### src/rtl/car_rearlight_gen_if.sv
// car_rearlight_gen_if
//   Command and LED bundle between the switch/key input block and the
//   rear-light controller.
//
//   Signals:
//     state_in   [3:0]         active-low one-cold driver command
//     hazard                   level, forces both clusters to blink
//     seq_en                   level, sequential-fill flow for LEFT/RIGHT
//     led_left   [SIDE_W-1:0]  left cluster, active-low
//     led_right  [SIDE_W-1:0]  right cluster, active-low
//     led_flow   [FLOW_W-1:0]  centre flow bar, active-low
//     state_out  [2:0]         accepted state code
//
//   Modports:
//     master  command source / LED consumer
//     slave   the controller
interface car_rearlight_gen_if #(
  parameter int SIDE_W = 3,
  parameter int FLOW_W = 8
);
  logic [3:0]        state_in;
  logic              hazard;
  logic              seq_en;
  logic [SIDE_W-1:0] led_left;
  logic [SIDE_W-1:0] led_right;
  logic [FLOW_W-1:0] led_flow;
  logic [2:0]        state_out;

  modport master (
    output state_in, hazard, seq_en,
    input  led_left, led_right, led_flow, state_out
  );

  modport slave (
    input  state_in, hazard, seq_en,
    output led_left, led_right, led_flow, state_out
  );
endinterface

### src/rtl/car_rearlight_gen.sv
// car_rearlight_gen
//   Rear-light controller. Filters a 4-bit one-cold driver command, keeps
//   the accepted state, and drives two indicator clusters plus a centre
//   flow bar (all active-low) with blink, rotate and sequential-fill
//   patterns. A hazard level overrides the clusters only.
//
//   Ports:
//     clk   system clock
//     rst   asynchronous reset, active-high
//     bus   car_rearlight_gen_if.slave (state_in, hazard, seq_en in;
//           led_left, led_right, led_flow, state_out out)
//
//   Pipeline:
//     p0  input sample register and stability counter
//     p1  accepted state, blink/flow timers, flow pattern registers
//     p2  registered LED outputs
module car_rearlight_gen #(
  parameter int CLK_HZ     = 50_000_000,
  parameter int BLINK_HZ   = 1,
  parameter int FLOW_HZ    = 8,
  parameter int SIDE_W     = 3,
  parameter int FLOW_W     = 8,
  parameter int STABLE_CYC = 4
) (
  input  logic                clk,
  input  logic                rst,
  car_rearlight_gen_if.slave  bus
);

  localparam int HALF_P   = CLK_HZ / (2 * BLINK_HZ);
  localparam int STEP_P   = CLK_HZ / FLOW_HZ;
  localparam int BLINK_CW = (HALF_P > 1) ? $clog2(HALF_P) : 1;
  localparam int FLOW_CW  = (STEP_P > 1) ? $clog2(STEP_P) : 1;
  localparam int STAB_CW  = $clog2(STABLE_CYC + 1);
  localparam int HALF_W   = FLOW_W / 2;
  localparam int FILL_CW  = $clog2(HALF_W + 1);

  localparam logic [FLOW_W-1:0] UPPER_M = {{HALF_W{1'b1}}, {HALF_W{1'b0}}};
  localparam logic [FLOW_W-1:0] LOWER_M = {{HALF_W{1'b0}}, {HALF_W{1'b1}}};

  typedef enum logic [2:0] {
    ST_STOP  = 3'd0,
    ST_GO    = 3'd1,
    ST_LEFT  = 3'd2,
    ST_RIGHT = 3'd3,
    ST_BACK  = 3'd4
  } state_t;

  // Unlisted command codes fall back to STOP.
  function automatic state_t decode_cmd(input logic [3:0] c);
    case (c)
      4'b1110: return ST_GO;
      4'b1101: return ST_LEFT;
      4'b1011: return ST_RIGHT;
      4'b0111: return ST_BACK;
      default: return ST_STOP;
    endcase
  endfunction

  // Lit mask (1 = lit) loaded when a state is entered. Only GO and BACK
  // consume it; the fill modes use fill_p1 instead.
  function automatic logic [FLOW_W-1:0] start_lit(input state_t s);
    case (s)
      ST_GO:   return {1'b1, {(FLOW_W-1){1'b0}}};
      ST_BACK: return {{(FLOW_W-1){1'b0}}, 1'b1};
      default: return '0;
    endcase
  endfunction

  function automatic logic [FLOW_W-1:0] step_lit(input state_t s,
                                                 input logic [FLOW_W-1:0] x);
    case (s)
      ST_GO:   return {x[0], x[FLOW_W-1:1]};
      ST_BACK: return {x[FLOW_W-2:0], x[FLOW_W-1]};
      default: return x;
    endcase
  endfunction

  // n lit bits growing outward from the centre of the chosen half.
  function automatic logic [FLOW_W-1:0] fill_mask(input logic left,
                                                  input logic [FILL_CW-1:0] n);
    logic [FLOW_W-1:0] m;
    m = '0;
    for (int i = 0; i < HALF_W; i++) begin
      if (i < int'(n)) begin
        if (left) m[HALF_W + i]     = 1'b1;
        else      m[HALF_W - 1 - i] = 1'b1;
      end
    end
    return m;
  endfunction

  // ---- p0: input sample and stability filter ----
  logic [3:0]         samp_p0;
  logic [STAB_CW-1:0] stab_p0;

  always_ff @(posedge clk or posedge rst) begin
    if (rst) begin
      samp_p0 <= 4'b1111;
      stab_p0 <= '0;
    end else begin
      samp_p0 <= bus.state_in;
      if (bus.state_in != samp_p0)
        stab_p0 <= STAB_CW'(1);
      else if (stab_p0 != STAB_CW'(STABLE_CYC))
        stab_p0 <= stab_p0 + STAB_CW'(1);
    end
  end

  // ---- p1: accepted state, timers, flow pattern ----
  state_t              state_p1;
  logic [BLINK_CW-1:0] blink_cnt_p1;
  logic                phase_p1;
  logic [FLOW_CW-1:0]  flow_cnt_p1;
  logic [FLOW_W-1:0]   lit_p1;
  logic [FILL_CW-1:0]  fill_p1;
  logic                seq_p1;

  state_t cmd_state;
  logic   accept;
  logic   blink_tc;
  logic   flow_tick;

  assign cmd_state = decode_cmd(samp_p0);
  assign accept    = (stab_p0 == STAB_CW'(STABLE_CYC)) && (cmd_state != state_p1);
  assign blink_tc  = (blink_cnt_p1 == BLINK_CW'(HALF_P - 1));
  assign flow_tick = (flow_cnt_p1 == FLOW_CW'(STEP_P - 1));

  always_ff @(posedge clk or posedge rst) begin
    if (rst) begin
      state_p1     <= ST_STOP;
      blink_cnt_p1 <= '0;
      phase_p1     <= 1'b0;
      flow_cnt_p1  <= '0;
      lit_p1       <= '0;
      fill_p1      <= '0;
      seq_p1       <= 1'b0;
    end else begin
      seq_p1 <= bus.seq_en;
      if (accept) begin
        // A state change restarts every pattern; a coincident flow tick
        // is swallowed by the reload.
        state_p1     <= cmd_state;
        blink_cnt_p1 <= '0;
        phase_p1     <= 1'b1;
        flow_cnt_p1  <= '0;
        lit_p1       <= start_lit(cmd_state);
        fill_p1      <= '0;
      end else begin
        if (blink_tc) begin
          blink_cnt_p1 <= '0;
          phase_p1     <= ~phase_p1;
        end else begin
          blink_cnt_p1 <= blink_cnt_p1 + BLINK_CW'(1);
        end

        if (flow_tick) begin
          flow_cnt_p1 <= '0;
          lit_p1      <= step_lit(state_p1, lit_p1);
        end else begin
          flow_cnt_p1 <= flow_cnt_p1 + FLOW_CW'(1);
        end

        // Fill has HALF_W+1 stages including empty; a seq_en edge
        // restarts it from empty.
        if (bus.seq_en != seq_p1)
          fill_p1 <= '0;
        else if (flow_tick)
          fill_p1 <= (fill_p1 == FILL_CW'(HALF_W)) ? '0 : fill_p1 + FILL_CW'(1);
      end
    end
  end

  // ---- p2: registered LED outputs ----
  logic [SIDE_W-1:0] blink_v;
  logic [SIDE_W-1:0] left_d;
  logic [SIDE_W-1:0] right_d;
  logic [FLOW_W-1:0] flow_lit_d;

  always_comb begin
    blink_v    = phase_p1 ? {SIDE_W{1'b0}} : {SIDE_W{1'b1}};
    left_d     = {SIDE_W{1'b1}};
    right_d    = {SIDE_W{1'b1}};
    flow_lit_d = {FLOW_W{1'b1}};
    case (state_p1)
      ST_GO: begin
        left_d     = {SIDE_W{1'b0}};
        right_d    = {SIDE_W{1'b0}};
        flow_lit_d = lit_p1;
      end
      ST_BACK: begin
        flow_lit_d = lit_p1;
      end
      ST_LEFT: begin
        left_d     = blink_v;
        flow_lit_d = seq_p1 ? fill_mask(1'b1, fill_p1) : UPPER_M;
      end
      ST_RIGHT: begin
        right_d    = blink_v;
        flow_lit_d = seq_p1 ? fill_mask(1'b0, fill_p1) : LOWER_M;
      end
      default: begin
        left_d  = blink_v;
        right_d = blink_v;
      end
    endcase
    // Hazard is deliberately unfiltered and touches the clusters only.
    if (bus.hazard) begin
      left_d  = blink_v;
      right_d = blink_v;
    end
  end

  logic [SIDE_W-1:0] led_left_p2;
  logic [SIDE_W-1:0] led_right_p2;
  logic [FLOW_W-1:0] led_flow_p2;

  always_ff @(posedge clk or posedge rst) begin
    if (rst) begin
      led_left_p2  <= {SIDE_W{1'b1}};
      led_right_p2 <= {SIDE_W{1'b1}};
      led_flow_p2  <= {FLOW_W{1'b0}};
    end else begin
      led_left_p2  <= left_d;
      led_right_p2 <= right_d;
      led_flow_p2  <= ~flow_lit_d;
    end
  end

  assign bus.led_left  = led_left_p2;
  assign bus.led_right = led_right_p2;
  assign bus.led_flow  = led_flow_p2;
  assign bus.state_out = state_p1;

endmodule

### src/flat_wrapper.sv
// flat-port wrapper written by rule: the top's interface ports become plain ports
module car_rearlight_gen_flat 
#(
  parameter int CLK_HZ     = 50_000_000,
  parameter int BLINK_HZ   = 1,
  parameter int FLOW_HZ    = 8,
  parameter int SIDE_W     = 3,
  parameter int FLOW_W     = 8,
  parameter int STABLE_CYC = 4
)
  (clk, rst, bus_state_in, bus_hazard, bus_seq_en, bus_led_left, bus_led_right, bus_led_flow, bus_state_out);
  car_rearlight_gen_if #(.SIDE_W(SIDE_W), .FLOW_W(FLOW_W)) bus_i ();
  input  logic clk;
  input  logic rst;
  input wire logic [$bits(bus_i.state_in)-1:0] bus_state_in;
  input wire logic [$bits(bus_i.hazard)-1:0] bus_hazard;
  input wire logic [$bits(bus_i.seq_en)-1:0] bus_seq_en;
  output wire logic [$bits(bus_i.led_left)-1:0] bus_led_left;
  output wire logic [$bits(bus_i.led_right)-1:0] bus_led_right;
  output wire logic [$bits(bus_i.led_flow)-1:0] bus_led_flow;
  output wire logic [$bits(bus_i.state_out)-1:0] bus_state_out;
  assign bus_i.state_in = bus_state_in;
  assign bus_i.hazard = bus_hazard;
  assign bus_i.seq_en = bus_seq_en;
  assign bus_led_left = bus_i.led_left;
  assign bus_led_right = bus_i.led_right;
  assign bus_led_flow = bus_i.led_flow;
  assign bus_state_out = bus_i.state_out;
  car_rearlight_gen #(.CLK_HZ(CLK_HZ), .BLINK_HZ(BLINK_HZ), .FLOW_HZ(FLOW_HZ), .SIDE_W(SIDE_W), .FLOW_W(FLOW_W), .STABLE_CYC(STABLE_CYC)) u_core (.clk(clk), .rst(rst), .bus(bus_i));
endmodule
### config.mk
export PLATFORM = asap7
export DESIGN_NAME = car_rearlight_gen_flat
export DESIGN_NICKNAME = d
export VERILOG_FILES = /design/src/rtl/car_rearlight_gen_if.sv /design/src/rtl/car_rearlight_gen.sv /design/src/flat_wrapper.sv
export SDC_FILE = /design/constraint.sdc
export NUM_CORES = 1
export LEC_CHECK = 0
export BUFFER_PORTS_ARGS = -buffer_cell BUFx2_ASAP7_75t_R
export CAP_MARGIN = 10
export CORE_AREA = 1.2 1.2 12.6 12.8
export CORNER = TC
export DETAILED_ROUTE_END_ITERATION = 6
export DIE_AREA = 0 0 13.8 14
export PLACE_DENSITY = 0.7
export SYNTH_ARGS = -nofsm -noshare
export SYNTH_HDL_FRONTEND = slang
export SYNTH_SLANG_ARGS = --single-unit
### constraint.sdc
# times in ps, capacitances in fF
create_clock -name clk -period 390 [get_ports clk]
set_clock_uncertainty 20 [all_clocks]
set_input_delay 0 -clock clk [delete_from_list [all_inputs] [get_ports clk]]
set_output_delay 0 -clock clk [all_outputs]
set_load 1 [all_outputs]
==> impl_metrics.csv, run 1 <==
group,metric,value,unit
run_status,status,"completed",
die,die_h,14,µm
pwr,p_switching,0.1344,mW
clock_tree,numCtsBuffers,9,
yosys,synth-simple-area-share,0.2855,
worst_setup_path,cpPeakStageDelay,84,ps
route,vias_per_cell,6.706,
timing,slew_headroom,0.5023,
finish,fin_nets,579,
worst_setup_path,crit_family,"simple AND/OR/NAND/NOR gates",
timing,clock.fmax,2789,MHz
finish,area_growth,18.30,%
die,io_pins,25,
die,dieWidth,13.80,µm
die,core_area,128.6,µm²
route,routed-wl-m3,580,µm
yosys,synth_compound_area_frac,0.1256,
worst_setup_path,critPathRequiredTime,417,ps
route,first_pass_iters,2,
timing,setup_viol,0,
grt,grt_pass1_wl,1897,µm
yosys,synth-main-ff-cell,"DFFASRHQNx1",
worst_setup_path,crit_chain,"XNOR2x2 -> OR5x1 -> AND5x2 -> NOR2x2 -> BUFx3 -> AND4x2",
worst_setup_path,cp.arrival,385,ps
clock_tree,cts_root_buf,"BUFx4",
timing,rsz0062_at_grt,"false",
yosys,ys_seq_elements,81,
pwr,pwr-share-comb,0.159,
worst_setup_path,cp_max_fo,18,
die,dieArea,193.2,µm²
worst_setup_path,worstSetupPathType,"reg2reg",
flow_run,drv_cap,0,
pwr,p_int,0.2875,mW
route,vias,4419,
route,wl_m4,72,µm
pwr,power,0.4219,mW
placed_design,placedCellCount,605,
timing,timing.final.crit_share,0.9195,
placed_design,place_congestion,0.5582,
route,wl_m2,456,µm
route,antenna_left,0,
finish,layout-drive-gt1-share,0.3200,
yosys,syn_inst,427,
placed_design,dp_slack,34.42,ps
placed_design,detailed_place_hpwl,780.1,µm
grt,globalRouteTotalUtil,0.07406,
yosys,ys_types,35,
clock_tree,cts_resized,0,
pwr,sequentialPowerShare,0.485,
grt,grt_overflow,0,
finish,antenna_cells,0,
grt,grt_max_degree,35,
worst_setup_path,cp-start-kind,"flop",
pwr,ir_drop,1918,µV
yosys,synth.cell_area,63.73,µm²
pwr,pwr-share-clk,0.356,
timing,setup_slack,31.39,ps
die,start_util,0.4956,
timing,final-max-slew-violation-count,0,
die,rows,42,
worst_setup_path,critPathCaptureType,"flop",
clock_tree,clk_pin_slew_worst_paths,25,ps
pwr,switching_share,0.3185,
placed_design,dpl_cell_area,70.96,µm²
clock_tree,clockBufferDepth,2,
route,wl_per_cell,1.725,µm
clock_tree,cts_tree,"built",
yosys,synthAdderAreaFrac,0,
yosys,synth_xor_area_frac,0.05559,
yosys,syn_area_per_cell,0.1492,µm²
yosys,seq_area_frac_synth,0.4818,
finish,fin_cells,659,
worst_setup_path,path_buf_inv,1,
finish,final_util,0.5863,
pwr,p_per_area,5596,nW/µm²
timing,setup-tns-final,0,ps
clock_tree,clock_sinks,81,
placed_design,portBuffers,24,
yosys,yosysWarningCount,1,
timing,fin_crit,358.6,ps
timing,tightest_slew,159.3,ps
route,maxUsedRoutingLayer,"M5",
timing,hold_ws,8.171,ps
yosys,synth_comb_area_leader,"simple AND/OR/NAND/NOR gates",
route,wl,1137,µm
timing,hold_viol,0,
route,drc_errors,0,
clock_tree,clkLatencyLatePin,65,ps
clock_tree,cts_setup_buffers,0,
route,drtIter0Drc,59,
yosys,async_reset_ff_frac,1.000,
hold_path,timing.hold.worst.class,"in2reg",
grt,grt_pass1_vias,4105,
finish,fin_area,75.39,µm²
clock_tree,h-tree-depth,3,
finish,final_cell_mix,"81 x DFFASRHQNx1, 81 x TIEHIx1, 65 x BUFx2",
worst_setup_path,cp_slowest_cell,"DFFASRHQNx1",
pwr,p_leak,57.53,nW
==> worst min-delay path, cell delays in order <==
cell,delay [ps]
BUFx2,13
BUFx2,16
BUFx2,16
INVx1,6
BUFx2,20
OA21x2,17
OA22x2,22
==> cells in the mapped netlist (2+ instances only) <==
master       number  area share
OR2x2            15       0.021
NAND2x1          37       0.051
AOI21x1           3      0.0055
BUFx2            19       0.022
OA21x2           15       0.024
AO22x1            4      0.0082
NOR2x1            4      0.0055
AO21x1           18       0.025
XNOR2x2           5       0.013
XOR2x2           16       0.040
OR4x1            15       0.024
AND2x2           24       0.033
OA211x2           9       0.016
AND3x1           36       0.049
AO31x2            2      0.0073
OAI21x1          16       0.029
OR3x1            29       0.040
AND3x2            2      0.0032
AND4x1           15       0.024
AO32x1            3      0.0055
INVx1            35       0.024
AND5x1            2      0.0037
NOR3x1            3      0.0075
DFFASRHQNx1      81        0.48
BUFx3             3      0.0041
OR5x1             7       0.013
==> routing by layer <==
layer	vias to the layer above	track usage
M2	2501	0.1666
M7	-	0
M5	0	0.02469
M4	24	0.01539
M3	206	0.1549
M1	1688	-
M6	0	0
==> sequential cells by signal (all words and copies together), names as in the netlist <==
name and flops:
u_core.bus.led_right 1, u_core.fill_p1 3, u_core.blink_cnt_p1 25, u_core.flow_cnt_p1 23, u_core.stab_p0 3, u_core.samp_p0 4, u_core.seq_p1 1, u_core.bus.led_left 1
u_core.bus.led_flow 8, u_core.phase_p1 1, u_core.lit_p1 8, u_core.bus.state_out 3
==> power groups by stage <==
| stage | Sequential (mW) | Combinational [mW] | Clock [mW] |
|---|---|---|---|
| floorplan | 0.206 | 0.0527 | 0 |
| global placement | 0.208 | 0.0588 | 0 |
| detailed placement | 0.209 | 0.0600 | 0 |
| CTS | 0.205 | 0.0665 | 0.152 |
| global route | 0.206 | 0.0707 | 0.159 |
| finish | 0.205 | 0.0670 | 0.150 |
==> final timing paths <==
path,cells past startpoint,end,from,slack [ps]
max,6,u_core.flow_cnt_p1[18],u_core.samp_p0[2],31
min,7,u_core.bus.led_right[1],bus_hazard,8
max reg2reg,6,u_core.flow_cnt_p1[18],u_core.samp_p0[2],31
min reg2reg,2,u_core.blink_cnt_p1[4],u_core.blink_cnt_p1[4],51
max in group asynchronous,8,u_core.stab_p0[0],rst,226
min in group asynchronous,7,u_core.samp_p0[2],rst,15
==> area by class of cell <==
| cell class | count | area [µm²] |
|---|---|---|
| Inverter | 36 | 1.604 |
| Tap cell | 84 | 2.449 |
| Multi-Input combinational cell | 287 | 29.74 |
| Clock inverter | 2 | 0.1458 |
| Sequential cell | 81 | 30.71 |
| Timing Repair Buffer | 75 | 5.759 |
| Fill cell | 668 | 53.20 |
| Clock buffer | 13 | 1.443 |
| Tie cell | 81 | 3.543 |
==> kinds of logic (layout without fill, tap and decap cells) <==
group	count (synthesis)	count (layout)
AND/OR/NAND/NOR	193	193
flip-flops	81	81
AO/OA/AOI/OAI	72	72
buffers and inverters	58	126
XOR/XNOR	22	22
other	1	81
==> timing repair <==
item / 4_1_cts / 5_1_grt
hold buffers: 38 / 1
endpoints found under the setup margin: 0 / 0
hold endpoints to repair: 53 / 1
(Power assumes the default switching activity.)
==> run 2: changes to the inputs <==
--- a/config.mk
+++ b/config.mk
@@ -11,6 +11,7 @@
 export CORNER = TC
 export DETAILED_ROUTE_END_ITERATION = 6
 export DIE_AREA = 0 0 13.8 14
+export MAX_ROUTING_LAYER = M5
 export PLACE_DENSITY = 0.7
 export SYNTH_ARGS = -nofsm -noshare
 export SYNTH_HDL_FRONTEND = slang
==> run 2 against run 1 <==
Compared with the run above:
- first-iteration DRC count grew 51%
- count of clock-buffer cells in the layout stayed put
- die area unchanged
- core utilization up 0.27 points
- power increased by 4.2%
- sequential share of layout area down 0.19 points
==> impl_metrics.csv, run 2 (synthesized netlist as in run 1, its figures left out) <==
group,metric,value,unit
route,drc_errors,0,
finish,nFillCells,683,
timing,hold_viol,0,
timing,setup_slack,32.64,ps
die,dieWidth,13.80,µm
clock_tree,clockBufferDepth,2,
route,wl,1131,µm
flow_run,drv_cap,0,
clock_tree,cts_hold_buf,38,
finish,final_util,0.5890,
finish,top_register,"u_core.blink_cnt_p1",
pwr,pwr-share-clk,0.383,
timing,setup_viol,0,
worst_setup_path,crit_chain,"OR4x1 -> OR5x1 -> OR4x1 -> XOR2x2 -> AND3x2",
clock_tree,clk_pin_slew_worst_paths,25,ps
pwr,p_leak,58.04,nW
die,start_util,0.4956,
worst_setup_path,cp-start-kind,"flop",
route,antenna_left,0,
grt,grt_max_degree,33,
pwr,p_per_area,5802,nW/µm²
clock_tree,cts_tree,"built",
die,rows,42,
timing,slew_headroom,0.6439,
placed_design,detailed_place_hpwl,782.6,µm
worst_setup_path,cpPeakStageDelay,77,ps
timing,clock.fmax,2798,MHz
finish,layout-drive-gt1-share,0.3224,
clock_tree,clkLatencyLatePin,65,ps
clock_tree,cts_resized,0,
worst_setup_path,worstSetupPathType,"reg2reg",
finish,final_cell_mix,"81 x DFFASRHQNx1, 81 x TIEHIx1, 63 x BUFx2",
worst_setup_path,cp.arrival,385,ps
run_status,status,"completed",
clock_tree,numCtsBuffers,9,
worst_setup_path,critPathCaptureType,"flop",
pwr,p_int,0.3028,mW
timing,rsz0062_at_grt,"false",
pwr,pwr-share-comb,0.153,
pwr,p_switching,0.1366,mW
route,first_pass_iters,3,
die,dieArea,193.2,µm²
timing,timing.final.crit_share,0.9163,
placed_design,dp_slack,35.05,ps
die,io_pins,25,
route,wl_per_cell,1.711,µm
placed_design,place_congestion,0.6212,
finish,area_growth,18.85,%
grt,grt_overflow,0,
finish,fin_nets,580,
clock_tree,h-tree-depth,3,
worst_setup_path,critPathRequiredTime,418,ps
timing,setup-tns-final,0,ps
worst_setup_path,critPathMostFrequentCell,"OR4x1",
pwr,ir_drop,1820,µV
hold_path,timing.hold.worst.class,"in2reg",
finish,antenna_cells,0,
timing,final-max-slew-violation-count,0,
clock_tree,clock_sinks,81,
pwr,sequentialPowerShare,0.464,
finish,largest_registers,"u_core.blink_cnt_p1 (25), u_core.flow_cnt_p1 (23)",
worst_setup_path,cp_max_fo,8,
timing,tightest_slew,113.9,ps
worst_setup_path,cp_slowest_cell,"DFFASRHQNx1",
clock_tree,cts_root_buf,"BUFx4",
clock_tree,cts_setup_buffers,0,
grt,grt_pass1_vias,4097,
route,vias_per_cell,6.740,
worst_setup_path,rrSetupSlack,33,ps
grt,grt_pass1_wl,1895,µm
grt,globalRouteTotalUtil,0.09713,
die,core_area,128.6,µm²
timing,fin_crit,357.4,ps
finish,largest_reg_flops,25,
placed_design,portBuffers,24,
route,drtIter0Drc,89,
pwr,switching_share,0.3109,
route,vias,4455,
die,die_h,14,µm
-- run 2: changes by cell type in the layout (fill, tap and decap cells not counted) --
cell / previous run / this run
BUFx2: 65 / 63
BUFx6f: 2 / 1
BUFx10: 1 / 2
BUFx8: 1 / 2
INVx4: 0 / 1
BUFx3: 10 / 12
-- run 2: path summary, 6_finish.rpt --
check,cells past startpoint,end,startpoint
setup reg to reg,5,u_core.flow_cnt_p1[22],u_core.flow_cnt_p1[9]
max in group asynchronous,8,u_core.flow_cnt_p1[12],rst
hold reg to reg,2,u_core.blink_cnt_p1[4],u_core.blink_cnt_p1[4]
setup / recovery,5,u_core.flow_cnt_p1[22],u_core.flow_cnt_p1[9]
min in group asynchronous,7,u_core.bus.led_right[1],rst
hold / removal,7,u_core.bus.led_right[1],bus_hazard
-- run 2: routing by layer --
layer / GRT usage / up-vias / routed length [µm] / part of all wire
M1: - / 1692 / - / -
M2: 0.1715 / 2534 / 443 / 0.39
M3: 0.1523 / 209 / 594 / 0.53
M4: 0.01620 / 20 / 72 / 0.064
M5: 0.02384 / 0 / 21 / 0.019
M6: - / 0 / 0 / 0
M7: - / - / 0 / 0
-- run 2: layout make-up --
| class | instances | area [µm²] | share of cell area |
|---|---|---|---|
| Clock inverter | 3 | 0.2333 | 0.003080 |
| Tie cell | 81 | 3.543 | 0.04678 |
| Clock buffer | 13 | 1.677 | 0.02214 |
| Tap cell | 84 | 2.449 | 0.03234 |
| Multi-Input combinational cell | 287 | 29.74 | 0.3927 |
| Inverter | 36 | 1.604 | 0.02117 |
| Timing Repair Buffer | 76 | 5.788 | 0.07642 |
| Sequential cell | 81 | 30.71 | 0.4054 |
-- run 2: critical path, delay by kind of cell (launching register included) --
family           cells  cell delay (ps)
AND/OR/NAND/NOR      4              207
flip-flops           1               77
XOR/XNOR             1               36
-- run 2: stage by stage --
| step | hold slack [ps] | cells | area, µm² | total power [mW] |
|---|---|---|---|---|
| 2_1_floorplan | -30.38 | 507 | 67.23 | 0.2588 |
| 3_3_place_gp | -12.06 | 606 | 70.99 | 0.2674 |
| 3_5_place_dp | -11.84 | 606 | 70.99 | 0.2693 |
| 4_1_cts | 0.6228 | 660 | 75.67 | 0.4417 |
| 5_1_grt | 3.830 | 661 | 75.74 | 0.4553 |
| 6_report | 6.145 | 661 | 75.74 | 0.4395 |
-- run 2: power groups by stage --
stage	sequential [mW]	combinational (mW)	clock (mW)
global placement	0.209	0.0588	0
CTS	0.204	0.0666	0.171
detailed placement	0.209	0.0602	0
finish	0.204	0.0670	0.168
floorplan	0.206	0.0527	0
global route	0.206	0.0707	0.179
